--- src/rtl/dcp_transmittance_dark_if.sv ---
`default_nettype none
// ============================================================================
// Module   : dcp_transmittance_dark_if
// Purpose  : Pixel-stream bundle between the dark-channel min-filter, the
//            transmission-map stage and the haze-free recovery stage.
// Signals  : i_dark[7:0]          dark-channel pixel into the stage
//            i_data_valid         qualifies i_dark
//            o_dark_max[7:0]      atmospheric-light estimate A
//            o_transmittance[7:0] transmittance, 255 = 1.0
//            o_data_valid         qualifies o_transmittance
// Modports : slave  - the transmittance stage itself
//            master - the producer/consumer side around it
// Revision : 1.0 - initial release
// ============================================================================
interface dcp_transmittance_dark_if;
  logic [7:0] i_dark;
  logic       i_data_valid;
  logic [7:0] o_dark_max;
  logic [7:0] o_transmittance;
  logic       o_data_valid;

  modport slave (
    input  i_dark,
    input  i_data_valid,
    output o_dark_max,
    output o_transmittance,
    output o_data_valid
  );

  modport master (
    output i_dark,
    output i_data_valid,
    input  o_dark_max,
    input  o_transmittance,
    input  o_data_valid
  );
endinterface
`default_nettype wire

--- src/rtl/dcp_transmittance_dark.sv ---
`default_nettype none
// ============================================================================
// Module   : dcp_transmittance_dark
// Purpose  : Transmission-map stage of the DCP dehaze pipeline. Tracks the
//            atmospheric light A (running max of valid dark pixels) and emits
//            t = 255 - ((floor(dark*255/A) * 243) >> 8), floored at T0.
//            12-cycle fixed latency, one pixel per cycle, no back-pressure.
// Ports    : pixelclk - pixel clock, rising edge
//            reset_n  - asynchronous active-low reset
//            bus      - slave side of dcp_transmittance_dark_if
// Params   : T0       - lower clamp of the output transmittance
// Revision : 1.0 - initial release
// ============================================================================
module dcp_transmittance_dark #(
  parameter logic [7:0] T0 = 8'd26
) (
  input logic                     pixelclk,
  input logic                     reset_n,
  dcp_transmittance_dark_if.slave bus
);

  localparam int c_DIV_STAGES = 8;
  localparam int c_LATENCY    = 12;

  // S1
  logic [7:0]  r_d1;
  logic [7:0]  r_amax;         // serves as both a1 and the held A estimate
  logic [7:0]  w_amax_nxt;
  // S2 .. S10: remainder/divisor carried through the divider, quotient built
  logic [15:0] r_rem [0:c_DIV_STAGES-1];
  logic [7:0]  r_a   [0:c_DIV_STAGES-1];
  logic [7:0]  r_q   [1:c_DIV_STAGES];
  logic [15:0] w_dsr [0:c_DIV_STAGES-1];
  logic [c_DIV_STAGES-1:0] w_ge;
  // S11 / S12
  logic [7:0]  r_w;
  logic [7:0]  r_t;
  logic [7:0]  w_t_raw;
  logic [c_LATENCY-1:0] r_vld;

  // The current pixel participates in its own A, so d1 <= a1 for valid data
  // and the quotient always fits in 8 bits.
  assign w_amax_nxt = (bus.i_data_valid && (bus.i_dark > r_amax)) ? bus.i_dark : r_amax;

  // Restoring divider: stage s decides quotient bit (7-s) by trial-subtracting
  // the divisor aligned to that bit. A zero divisor never sets a bit, which
  // yields the forced q = 0.
  for (genvar s = 0; s < c_DIV_STAGES; s++) begin : g_div
    assign w_dsr[s] = {8'd0, r_a[s]} << (c_DIV_STAGES - 1 - s);
    assign w_ge[s]  = (r_a[s] != 8'd0) && (r_rem[s] >= w_dsr[s]);
  end

  assign w_t_raw = 8'd255 - r_w;

  always_ff @(posedge pixelclk or negedge reset_n) begin
    if (!reset_n) begin
      r_d1   <= '0;
      r_amax <= '0;
      for (int s = 0; s < c_DIV_STAGES; s++) begin
        r_rem[s]   <= '0;
        r_a[s]     <= '0;
        r_q[s + 1] <= '0;
      end
      r_w   <= '0;
      r_t   <= '0;
      r_vld <= '0;
    end else begin
      // S1
      r_d1   <= bus.i_dark;
      r_amax <= w_amax_nxt;
      // S2: d1*255 computed as d1*256 - d1, exact in 16 bits
      r_rem[0] <= {r_d1, 8'd0} - {8'd0, r_d1};
      r_a[0]   <= r_amax;
      // S3 .. S10
      r_q[1] <= {7'd0, w_ge[0]};
      for (int s = 1; s < c_DIV_STAGES; s++) begin
        r_q[s + 1] <= {r_q[s][6:0], w_ge[s]};
      end
      for (int s = 0; s < c_DIV_STAGES - 1; s++) begin
        r_rem[s + 1] <= w_ge[s] ? (r_rem[s] - w_dsr[s]) : r_rem[s];
        r_a[s + 1]   <= r_a[s];
      end
      // S11: omega = 243/256
      r_w <= 8'(({8'd0, r_q[c_DIV_STAGES]} * 16'd243) >> 8);
      // S12
      r_t <= (w_t_raw < T0) ? T0 : w_t_raw;
      // Valid travels with the data through all 12 registers
      r_vld <= {r_vld[c_LATENCY-2:0], bus.i_data_valid};
    end
  end

  assign bus.o_dark_max      = r_amax;
  assign bus.o_transmittance = r_t;
  assign bus.o_data_valid    = r_vld[c_LATENCY-1];

endmodule
`default_nettype wire

--- src/flat_wrapper.sv ---
// flat-port wrapper written by rule: the top's interface ports become plain ports
module dcp_transmittance_dark_flat 
#(
  parameter logic [7:0] T0 = 8'd26
)
  (pixelclk, reset_n, bus_i_dark, bus_i_data_valid, bus_o_dark_max, bus_o_transmittance, bus_o_data_valid);
  dcp_transmittance_dark_if bus_i ();
  input logic pixelclk;
  input logic reset_n;
  input wire logic [$bits(bus_i.i_dark)-1:0] bus_i_dark;
  input wire logic [$bits(bus_i.i_data_valid)-1:0] bus_i_data_valid;
  output wire logic [$bits(bus_i.o_dark_max)-1:0] bus_o_dark_max;
  output wire logic [$bits(bus_i.o_transmittance)-1:0] bus_o_transmittance;
  output wire logic [$bits(bus_i.o_data_valid)-1:0] bus_o_data_valid;
  assign bus_i.i_dark = bus_i_dark;
  assign bus_i.i_data_valid = bus_i_data_valid;
  assign bus_o_dark_max = bus_i.o_dark_max;
  assign bus_o_transmittance = bus_i.o_transmittance;
  assign bus_o_data_valid = bus_i.o_data_valid;
  dcp_transmittance_dark #(.T0(T0)) u_core (.pixelclk(pixelclk), .reset_n(reset_n), .bus(bus_i));
endmodule
--- config.mk ---
export PLATFORM = ihp-sg13g2
export DESIGN_NAME = dcp_transmittance_dark_flat
export DESIGN_NICKNAME = d
export VERILOG_FILES = /design/src/rtl/dcp_transmittance_dark_if.sv /design/src/rtl/dcp_transmittance_dark.sv /design/src/flat_wrapper.sv
export SDC_FILE = /design/constraint.sdc
export NUM_CORES = 1
export LEC_CHECK = 0
export BUFFER_PORTS_ARGS = -buffer_cell sg13g2_buf_1
export CORE_MARGIN = 20
export CORE_UTILIZATION = 45
export CTS_CLUSTER_DIAMETER = 30
export DETAILED_ROUTE_END_ITERATION = 16
export GPL_ROUTABILITY_DRIVEN = 0
export SYNTH_ARGS = -nofsm -noshare
export SYNTH_HDL_FRONTEND = slang
export SYNTH_SLANG_ARGS = --single-unit
--- constraint.sdc ---
create_clock -name pixelclk -period 2.3 [get_ports pixelclk]
set_input_delay 0.115 -clock pixelclk [delete_from_list [all_inputs] [get_ports pixelclk]]
set_output_delay 0.115 -clock pixelclk [all_outputs]
set_load 0.02 [all_outputs]
**Yosys cells after proc, flatten, opt, wreduce, memory -nomap -nowiden**

Cells that the tools add are included.

- Reductions and logical operators: 17
- $mul: 1
- Add/subtract/negate cells: 9
- Magnitude comparators: 10
- Mux-type cells: 8

Operators by type and width:

| cell | number |
|---|---|
| 16-bit 2-to-1 mux | 7 |
| 8-bit nonzero test | 8 |
| 16-bit by 10-bit >= comparator with 1-bit output | 1 |
| 16-bit by 11-bit >= comparator with 1-bit output | 1 |
| 16-bit by 12-bit >= comparator with 1-bit output | 1 |
| 16-bit by 13-bit >= comparator with 1-bit output | 1 |
| 16-bit by 14-bit >= comparator with 1-bit output | 1 |
| 16-bit by 15-bit >= comparator with 1-bit output | 1 |
| 16-bit by 8-bit >= comparator with 1-bit output | 1 |
| 16-bit by 9-bit >= comparator with 1-bit output | 1 |
| 8-bit by 8-bit multiplier with 16-bit output (second input constant) | 1 |
| 16-bit by 10-bit subtractor with 16-bit output | 1 |
| 16-bit by 11-bit subtractor with 16-bit output | 1 |
| 16-bit by 12-bit subtractor with 16-bit output | 1 |
| 16-bit by 13-bit subtractor with 16-bit output | 1 |
| 16-bit by 14-bit subtractor with 16-bit output | 1 |
| 16-bit by 15-bit subtractor with 16-bit output | 1 |
| 16-bit by 8-bit subtractor with 16-bit output | 1 |
| 16-bit by 9-bit subtractor with 16-bit output | 1 |
| 1-bit logical AND | 9 |
| 8-bit > comparator | 1 |
| 8-bit by 5-bit less-than comparator with 1-bit output (second input constant) | 1 |
| 8-bit 2-to-1 mux | 1 |
| 8-bit subtractor (first input constant) | 1 |

- Output and inout bits: 17
- Flip-flop bits (word level): 272
- Input port bits: 11
- Logic and storage cells: 74

**Longest topological paths before layout**

Gate-level depths: netlist (run 1).

- Depth in word-level cells: 3
- Gate-level depth with buffers: 13
- Gate-level depth less buffers: 10

**Worst setup path after synthesis (run 1)**

No wires, ideal clock.

- Path type: register to register
- Start point: register u_core.r_q[5] (netlist bit)
- End point: register u_core.r_w[3]
- Arrival: 1578 ps
- Path buffers: 1
- Data required time: 2168 ps
- Setup time: 132 ps
- Path slack: 590 ps
- Clock period less this slack: 1710 ps
- Cell stages (with the launch flop): 12
- Cells stage by stage: dfrbpq_1 > buf_8 > nor2b_1 > mux2_1 > o21ai_1 > nand3_1 > and2_1 > nor4_1 > a21oi_2 > a21o_1 > a221oi_1 > nand4_1

- Longest elaborated chain between the ends: 1

Ends and longest elaborated chain:

| what | line | source |
|---|---|---|
| start: declaration | dcp_transmittance_dark.sv:32 | `logic [7:0] r_q [1:c_DIV_STAGES];` |
| start signal: indexed assignment | dcp_transmittance_dark.sv:77 | `r_q[s + 1] <= {r_q[s][6:0], w_ge[s]};` |
| 8-bit by 8-bit multiplier with 16-bit output | dcp_transmittance_dark.sv:84 | `r_w <= 8'(({8'd0, r_q[c_DIV_STAGES]} * 16'd243) >> 8);` |
| end signal: assignment | dcp_transmittance_dark.sv:84 |  |
| end: declaration | dcp_transmittance_dark.sv:36 | `logic [7:0] r_w;` |

No other way between the ends.
A chain may end at the register's enable or synchronous reset.

**Worst setup path in the final report (run 1)**

- Start point: register u_core.r_q[4] (netlist bit)
- End point: register u_core.r_w[3]

The elaborated chain is that of the path after synthesis.

==> results of run 1 <==
cell type report:
| type | count | area [um2] | area share |
|---|---|---|---|
| Sequential cell | 272 | 13330 | 0.4875 |
| Multi-Input combinational cell | 826 | 8571 | 0.3136 |
| Clock buffer | 88 | 3905 | 0.1429 |
| Timing Repair Buffer | 118 | 961.6 | 0.03518 |
| Inverter | 72 | 395.5 | 0.01447 |
| Clock inverter | 27 | 174.2 | 0.006373 |
cell usage after synthesis (24+ instances only):
cell,n
sg13g2_a21o_1,24
sg13g2_and2_1,28
sg13g2_nor3_1,35
sg13g2_a221oi_1,30
sg13g2_xnor2_1,86
sg13g2_a21oi_1,59
sg13g2_inv_1,70
sg13g2_nand2b_1,54
sg13g2_nor4_1,32
sg13g2_nor2b_1,52
sg13g2_dfrbpq_1,272
sg13g2_nor2_1,69
sg13g2_o21ai_1,93
sg13g2_xor2_1,38
sg13g2_buf_1,24
sg13g2_nand2_1,99
state kept, by name (all words and copies together), names as in the netlist:
| register | count |
|---|---|
| u_core.r_w | 8 |
| u_core.r_a | 64 |
| u_core.r_rem | 128 |
| u_core.bus.o_transmittance | 8 |
| u_core.r_d1 | 8 |
| u_core.r_vld | 12 |
| u_core.r_q | 36 |
| u_core.bus.o_dark_max | 8 |
final timing paths:
kind,slack (ns),startpoint,end
worst min register to register,0.19,u_core.r_q[17],u_core.r_q[10]
worst min-delay path,0.09,reset_n,u_core.r_a[54]
worst max-delay path,0.15,u_core.r_q[4],u_core.r_w[3]
max in group asynchronous,1.56,reset_n,u_core.r_rem[104]
worst max register to register,0.15,u_core.r_q[4],u_core.r_w[3]
min in group pixelclk,0.19,u_core.r_q[17],u_core.r_q[10]
cells by family after synthesis:
family,Yosys count,share of synthesized area
simple gates,452,0.1758
flops,272,0.5853
compound gates,229,0.1044
xor+xnor,124,0.07907
buf+inv,120,0.03866
mux,21,0.01674
worst max-delay path: stages, from the launching register on:
cell	delay [ns]
sg13g2_dfrbpq_1	0.22
sg13g2_buf_1	0.19
sg13g2_buf_1	0.15
sg13g2_nor2b_1	0.25
sg13g2_a22oi_1	0.13
sg13g2_o21ai_1	0.10
sg13g2_a221oi_1	0.10
sg13g2_and2_1	0.13
sg13g2_o21ai_1	0.18
sg13g2_a21oi_2	0.15
sg13g2_a21o_1	0.15
sg13g2_a221oi_1	0.14
sg13g2_nand4_1	0.13
through the flow:
| stage | instance area [um2] | total power, uW | hold slack [ns] |
|---|---|---|---|
| 2_1_floorplan | 22770 | 14900 | 0.1472 |
| 3_3_place_gp | 23090 | 15890 | 0.1840 |
| 3_5_place_dp | 23090 | 16050 | 0.1842 |
| 4_1_cts | 27310 | 23490 | 0.08836 |
| 5_1_grt | 27330 | 24660 | 0.09214 |
| 6_report | 27330 | 23470 | 0.09437 |
per-layer routing:
| metal | global-route usage | share of wire | up-vias |
|---|---|---|---|
| Metal2 | 0.1653 | 0.60 | 3781 |
| Metal1 | - | - | 4709 |
| Metal3 | 0.08055 | 0.37 | 226 |
| Metal4 | 0.0006189 | 0.034 | 2 |
| Metal5 | 0 | 0 | - |
power by group through the flow:
stage / clock, uW / sequential [uW] / combinational [uW]
floorplan: 0 / 9650 / 5250
global placement: 0 / 9830 / 6060
detailed placement: 0 / 9870 / 6180
CTS: 7410 / 9840 / 6240
global route: 7620 / 10000 / 7040
finish: 7320 / 9830 / 6310
what timing repair did:
| action | CTS | global route |
|---|---|---|
| resized for setup | 0 | 1 |
| hold buffers | 9 | 0 |
| setup buffers | 0 | 1 |
| setup endpoints to repair | 0 | 1 |
| hold endpoints to repair | 17 | 0 |
==> run metrics, run 1 <==
crit-path max FO 8; prevailing post-synth register cell sg13g2_dfrbpq_1; number of global-route vias before repair 8433; wire length of the first global-routing pass 51490 um; TritonCTS clock tree built; sequential area share after synthesis 0.5853; input/output buffers 27; DP Cell Count 1278; Synth Register Bits 272; setup slack of the critical path after layout 0.1544 ns; H-tree depth 4; routed length on Metal4 1068 um; share of power burned in combinational logic 0.269; final setup violation count 0; global route overflow 0; cell area after synthesis 22770 um2; Max Buffers Root-to-Sink 3; layout cell share with drive strength beyond 1 0.08197; category of the worst setup path launch point register; utilization of the core after routing 0.5550; filler-free cell count of the finished design 1403; Die X 264.9 um; initial cell density of the core 0.4622; sort of element at the end of the critical path register; Die Ht 264.9 um; sum of routed wire segments on Metal2 18520 um; peak supply drop 43.76 mV; Floorplan Core Area 49250 um2; sequential group share of total power 0.419; largest cells by area after synthesis sg13g2_dfrbpq_1, sg13g2_xnor2_1, sg13g2_o21ai_1; final layout net count 1380; standard-cell rows 58; Final Hold Vio Count 0; top library cells by usage in the layout, fill and taps aside sg13g2_dfrbpq_1, sg13g2_buf_1, sg13g2_nand2_1; clock skew 0.006261 ns; Clk pin slew, worst setup/hold paths 0.02 ns; DP Worst Slack 0.1939 ns; Warnings, synthesis 1; power density over cell area 858.6 nW/um2; kind of path behind the tightest hold check input pin to async pin; total length of routed wires 31010 um; final period utilization 0.9329; Final TNS setup 0 ns; via total after detailed routing 8718; actual slew at the worst max-slew pin 0.5007 ns; growth of design area from synthesis to finish 20.06%; maximum clock frequency 0.4661 GHz; final-layout fill cell count 2497; CTS sink cnt 272; Antenna diodes 0; setup repair after global routing missed its margin false; HPWL after DPL 22470 um; Mapped Nets 1229; number of instances in the synthesized netlist 1218; fin. max-slew vios 0; routed wl Metal3 11410 um; crit path time final 2.146 ns; result of the run finished, violations left; clock network fraction of design power 0.312; per-cell via count in the routed design 6.214; Max Cap Violations 0; switching share of total power 0.2595; leakage power summed over all cells 1.606 uW; io pins 28; clock network latency to the later pin of the worst-skew pair 0.38 ns; Tap Cells 0; maximum number of pins on one net before global-route repair 17; commonest non-fill, non-tap cell in the layout sg13g2_dfrbpq_1; number of detailed-route iterations in the first pass 7; net switching power 6091 uW; worst setup path category register to register; post-synth cell types 37; failing checks max-fanout violations; Max-Slew Margin vs Limit 0.8003; global-route usage over all layers 0.05932; cell type contributing the most total cell area after synthesis sg13g2_dfrbpq_1; Internal Dissipation 17380 uW; die area 70180 um2; number of DRC markers in iteration 0 519; Post-DRT Antenna Nets 0; depth of the worst register-to-register path 12; DR DRC count 0; antenna violations before repair 0; CTS Root Cell sg13g2_buf_8; Avg Synthesized Cell Area 18.69 um2; CP required 2.55 ns; wire length per cell after detailed routing 22.10 um; top-area cell type share of the netlist area 0.5853; arrival time at the worst endpoint 2.39 ns; pins over their fanout limit 1; number of buffers created by CTS 79
No activity file was read; power rests on OpenSTA's default activity.
==> run 2: changes to the inputs <==
--- a/config.mk
+++ b/config.mk
@@ -8,6 +8,7 @@
 export BUFFER_PORTS_ARGS = -buffer_cell sg13g2_buf_1
 export CORE_MARGIN = 20
 export CORE_UTILIZATION = 45
+export CTS_BUF_LIST = sg13g2_buf_8
 export CTS_CLUSTER_DIAMETER = 30
 export DETAILED_ROUTE_END_ITERATION = 16
 export GPL_ROUTABILITY_DRIVEN = 0
==> run metrics, run 2 (synthesis gave the netlist of run 1 again) <==
final setup violation count 0; via total after detailed routing 8711; peak supply drop 13.22 mV; initial cell density of the core 0.4622; commonest non-fill, non-tap cell in the layout sg13g2_dfrbpq_1; global route overflow 0; wire length per cell after detailed routing 21.73 um; number of global-route vias before repair 8365; layout cell share with drive strength beyond 1 0.08197; number of detailed-route iterations in the first pass 5; actual slew at the worst max-slew pin 0.5008 ns; leakage power summed over all cells 1.660 uW; crit path time final 2.142 ns; HPWL after DPL 22470 um; worst setup path category register to register; number of DRC markers in iteration 0 467; Max-Slew Margin vs Limit 0.8003; Max Cap Violations 0; result of the run finished, violations left; clock skew 0.009682 ns; Post-DRT Antenna Nets 0; routed wl Metal3 11160 um; top library cells by usage in the layout, fill and taps aside sg13g2_dfrbpq_1, sg13g2_buf_1, sg13g2_nand2_1; Antenna diodes 0; routed length on Metal4 1207 um; sum of routed wire segments on Metal2 18120 um; antenna violations before repair 0; wire length of the first global-routing pass 50640 um; final period utilization 0.9312; global-route usage over all layers 0.05852; category of the worst setup path launch point register; clock network latency to the later pin of the worst-skew pair 0.32 ns; Die X 264.9 um; pins over their fanout limit 1; setup slack of the critical path after layout 0.1582 ns; depth of the worst register-to-register path 12; total area of sequential cells 13330 um2; crit path cell chain buf_1, buf_1, nor2b_1, a22oi_1, o21ai_1, a221oi_1, and2_1, o21ai_1, a21oi_2, a21o_1, a221oi_1, nand4_1; GR Util Metal3 0.07787; maximum number of pins on one net before global-route repair 17; Max Buffers Root-to-Sink 3; Tap Cells 0; power density over cell area 795.7 nW/um2; per-cell via count in the routed design 6.209; Crit Reg-Reg Startpoint u_core.r_q[4]; fin. max-slew vios 0; Top Registers u_core.r_rem (128), u_core.r_a (64), u_core.r_q (36); Floorplan Core Area 49250 um2; total length of routed wires 30490 um; final-layout fill cell count 2661; critical path startpoint u_core.r_q[4]; failing checks max-fanout violations; Clk pin slew, worst setup/hold paths 0.03 ns; Metal2 Use GR 0.1643; DR DRC count 0; growth of design area from synthesis to finish 11.80%; peak-usage layer in the global routing report Metal2; Fin Hold WS 0.1285 ns; io pins 28; TritonCTS clock tree built; crit-path max FO 8; Most flops, register u_core.r_rem; maximum clock frequency 0.4669 GHz; arrival time at the worst endpoint 2.33 ns; Final TNS setup 0 ns; Metal4 Track Usage GR 0.001424; Die Ht 264.9 um; kind of path behind the tightest hold check input pin to async pin; die area 70180 um2; crit path max-delay cell type sg13g2_nor2b_1; standard-cell rows 58; DP Cell Count 1278; multi-input gate area in the final layout 8571 um2; CTS Root Cell sg13g2_buf_8; CTS sink cnt 272; final layout net count 1380; number of buffers created by CTS 79; largest stage delay on the critical path 0.25 ns; CP required 2.49 ns; H-tree depth 4; sort of element at the end of the critical path register; slack of the worst reg-to-reg path 0.16 ns; input/output buffers 27; utilization of the core after routing 0.5168; filler-free cell count of the finished design 1403; DP Worst Slack 0.1939 ns; Final Hold Vio Count 0; number of flip-flops in the largest register 128
run 2: cell count changes in the layout (fill, tap and decap cells not counted):
cell	delta
sg13g2_inv_4	+4
sg13g2_buf_8	+80
sg13g2_buf_16	-84
run 2: metal layers:
metal   part of all wire  vias to the layer above
Metal1                 -                     4700
Metal2              0.59                     3758
Metal3              0.37                      251
Metal4             0.040                        2
Metal5          0.000066                        -
run 2: final cells by class:
class                   instances  area share
flip-flops and latches        272      0.5235
repair buffers                118     0.03778
multi-input cells             826      0.3368
clock buffers                  84     0.07784
inverters                      72     0.01554
clock inverters                31    0.008554
run 2: path summary, 6_finish.rpt:
check	end
worst max-delay path	u_core.r_w[3]
worst min-delay path	u_core.r_a[54]
worst max register to register	u_core.r_w[3]
worst min register to register	u_core.r_q[21]
max in group asynchronous	u_core.r_rem[104]
min in group pixelclk	u_core.r_q[21]
run 2: through the flow:
step	power [uW]	instance area (um2)
CTS	20270	25430
detailed placement	16050	23090
floorplan	14900	22770
global placement	15890	23090
global route	21440	25450
finish	20250	25450
run 2: repair_timing:
item,in CTS,in global routing
hold endpoints to repair,14,0
endpoints found under the setup margin,0,1
resized for setup,0,1
hold buffers,9,0
setup buffers,0,1
run 2: critical path: cells and delay by family, from the launching register on:
| kind | cells | cell delay, ns |
|---|---|---|
| AO/OA/AOI/OAI | 7 | 0.94 |
| AND/OR/NAND/NOR | 3 | 0.51 |
| flip-flops | 1 | 0.22 |
| buffers and inverters | 2 | 0.34 |
run 2: where the power goes:
part           switching [uW]  internal, uW
sequential                865          8950
clock                    1410          2730
combinational            3330          2960
total                    5610         14600
==> run 3: changes to the inputs <==
--- a/config.mk
+++ b/config.mk
@@ -7,11 +7,12 @@
 export LEC_CHECK = 0
 export BUFFER_PORTS_ARGS = -buffer_cell sg13g2_buf_1
 export CORE_MARGIN = 20
-export CORE_UTILIZATION = 45
+export CORE_UTILIZATION = 62
 export CTS_BUF_LIST = sg13g2_buf_8
 export CTS_CLUSTER_DIAMETER = 30
 export DETAILED_ROUTE_END_ITERATION = 16
 export GPL_ROUTABILITY_DRIVEN = 0
+export PLACE_DENSITY = 0.83
 export SYNTH_ARGS = -nofsm -noshare
 export SYNTH_HDL_FRONTEND = slang
 export SYNTH_SLANG_ARGS = --single-unit
==> run metrics, run 3 (synthesis gave the netlist of run 1 again) <==
number of global-route vias before repair 8357; DR DRC count 0; crit path cell chain buf_1, buf_1, mux2_1, a221oi_1, inv_1, a221oi_1, o21ai_1, a221oi_1, a22oi_1, a21o_1, nand3_1; sort of element at the end of the critical path register; io pins 28; crit-path max FO 8; Die X 231.6 um; peak supply drop 13.61 mV; CTS Root Cell sg13g2_buf_8; final non-filler cell area 25500 um2; routed length on Metal4 1334 um; wire length per cell after detailed routing 21.96 um; wire length of the first global-routing pass 51360 um; utilization of the core after routing 0.7206; sum of routed wire segments on Metal2 18630 um; total length of routed wires 30940 um; initial cell density of the core 0.6434; input/output buffers 27; setup slack of the critical path after layout 0.1879 ns; worst setup path category register to register; most frequent CP cell sg13g2_a221oi_1; Post-DRT Antenna Nets 0; setup repair after global routing missed its margin false; slack of the worst reg-to-reg path 0.19 ns; pins over their fanout limit 1; layout cell share with drive strength beyond 1 0.08659; largest stage delay on the critical path 0.29 ns; Power Total 20390 uW; result of the run finished, violations left; Final TNS setup 0 ns; total number of cells along the worst setup path 11; standard-cell rows 49; power density over cell area 799.6 nW/um2; crit path time final 2.112 ns; number of DRC markers in iteration 0 570; maximum clock frequency 0.4735 GHz; Most flops, register u_core.r_rem; routed wl Metal3 10930 um; via total after detailed routing 8810; Antenna diodes 0; antenna violations before repair 0; TritonCTS clock tree built; number of buffers created by CTS 75; Max Cap Violations 0; leakage power summed over all cells 0.8183 uW; final period utilization 0.9183; number of detailed-route iterations in the first pass 5; final layout net count 1380; clock skew 0.008413 ns; arrival time at the worst endpoint 2.31 ns; final-layout fill cell count 1448; category of the worst setup path launch point register; growth of design area from synthesis to finish 12.00%; Die Ht 231.6 um; global-route usage over all layers 0.07677; crit path max-delay cell type sg13g2_a221oi_1; actual slew at the worst max-slew pin 0.5124 ns; Floorplan Core Area 35380 um2; CTS sink cnt 272; Top Registers u_core.r_rem (128), u_core.r_a (64), u_core.r_q (36); post-place instance area 23090 um2; DP Worst Slack 0.2580 ns; Max-Slew Margin vs Limit 0.7957; failing checks max-fanout violations; per-cell via count in the routed design 6.253; final setup violation count 0; Tap Cells 0; kind of path behind the tightest hold check input pin to async pin; crit path buf inv count 3; die area 53650 um2; Max Buffers Root-to-Sink 3; top library cells by usage in the layout, fill and taps aside sg13g2_dfrbpq_1, sg13g2_buf_1, sg13g2_nand2_1; commonest non-fill, non-tap cell in the layout sg13g2_dfrbpq_1; HPWL after DPL 22100 um; H-tree depth 4; Clk pin slew, worst setup/hold paths 0.03 ns; fin. max-slew vios 0; kind of cell with the highest combined delay on the critical path compound AO/OA/AOI/OAI gates; maximum number of pins on one net before global-route repair 17; depth of the worst register-to-register path 11; Final Hold Vio Count 0; CP required 2.50 ns; global route overflow 0; number of flip-flops in the largest register 128; clock network latency to the later pin of the worst-skew pair 0.32 ns
==> run 3: changes by cell type in the layout (fill, tap and decap cells not counted), sizes merged <==
cell and change:
buf +5, inv +1
==> run 3: through the flow <==
step | instances | hold slack (ns)
after floorplan | 1218 | 0.1472
after global placement | 1280 | 0.1840
after detailed placement | 1280 | 0.1842
after CTS | 1406 | 0.05855
after global routing | 1409 | 0.06129
final | 1409 | 0.06185
==> run 3: layout make-up <==
class	instances	area, um2	share of cell area
Clock buffer	85	2005	0.07863
Clock inverter	32	230.4	0.009037
Inverter	72	395.5	0.01551
Multi-Input combinational cell	826	8560	0.3357
Sequential cell	272	13330	0.5226
Timing Repair Buffer	122	981.6	0.03850
==> run 3: what timing repair did <==
item / in CTS / in global routing
hold endpoints to repair: 11 / 0
setup endpoints to repair: 0 / 1
setup buffers: 0 / 3
gates resized for setup: 0 / 0
hold buffers: 9 / 0
==> run 3: worst paths after layout <==
check,start,end
worst max register to register,u_core.r_q[1],u_core.r_w[4]
max in group asynchronous,reset_n,u_core.r_rem[84]
worst min-delay path,reset_n,u_core.r_rem[126]
min in group pixelclk,u_core.r_q[18],u_core.r_q[11]
worst max-delay path,u_core.r_q[1],u_core.r_w[4]
worst min register to register,u_core.r_q[18],u_core.r_q[11]
==> run 3: routing by layer <==
layer | global-route usage | vias to the layer above | share of wire
Metal5 | 0 | - | 0.0016
Metal4 | 0.0006478 | 4 | 0.043
Metal3 | 0.09843 | 280 | 0.35
Metal2 | 0.2221 | 3816 | 0.60
Metal1 | - | 4710 | -
==> run 3: report_power, final <==
group,switching [uW],internal (uW)
Sequential,888,8950
Combinational,3390,2960
Clock,1420,2770
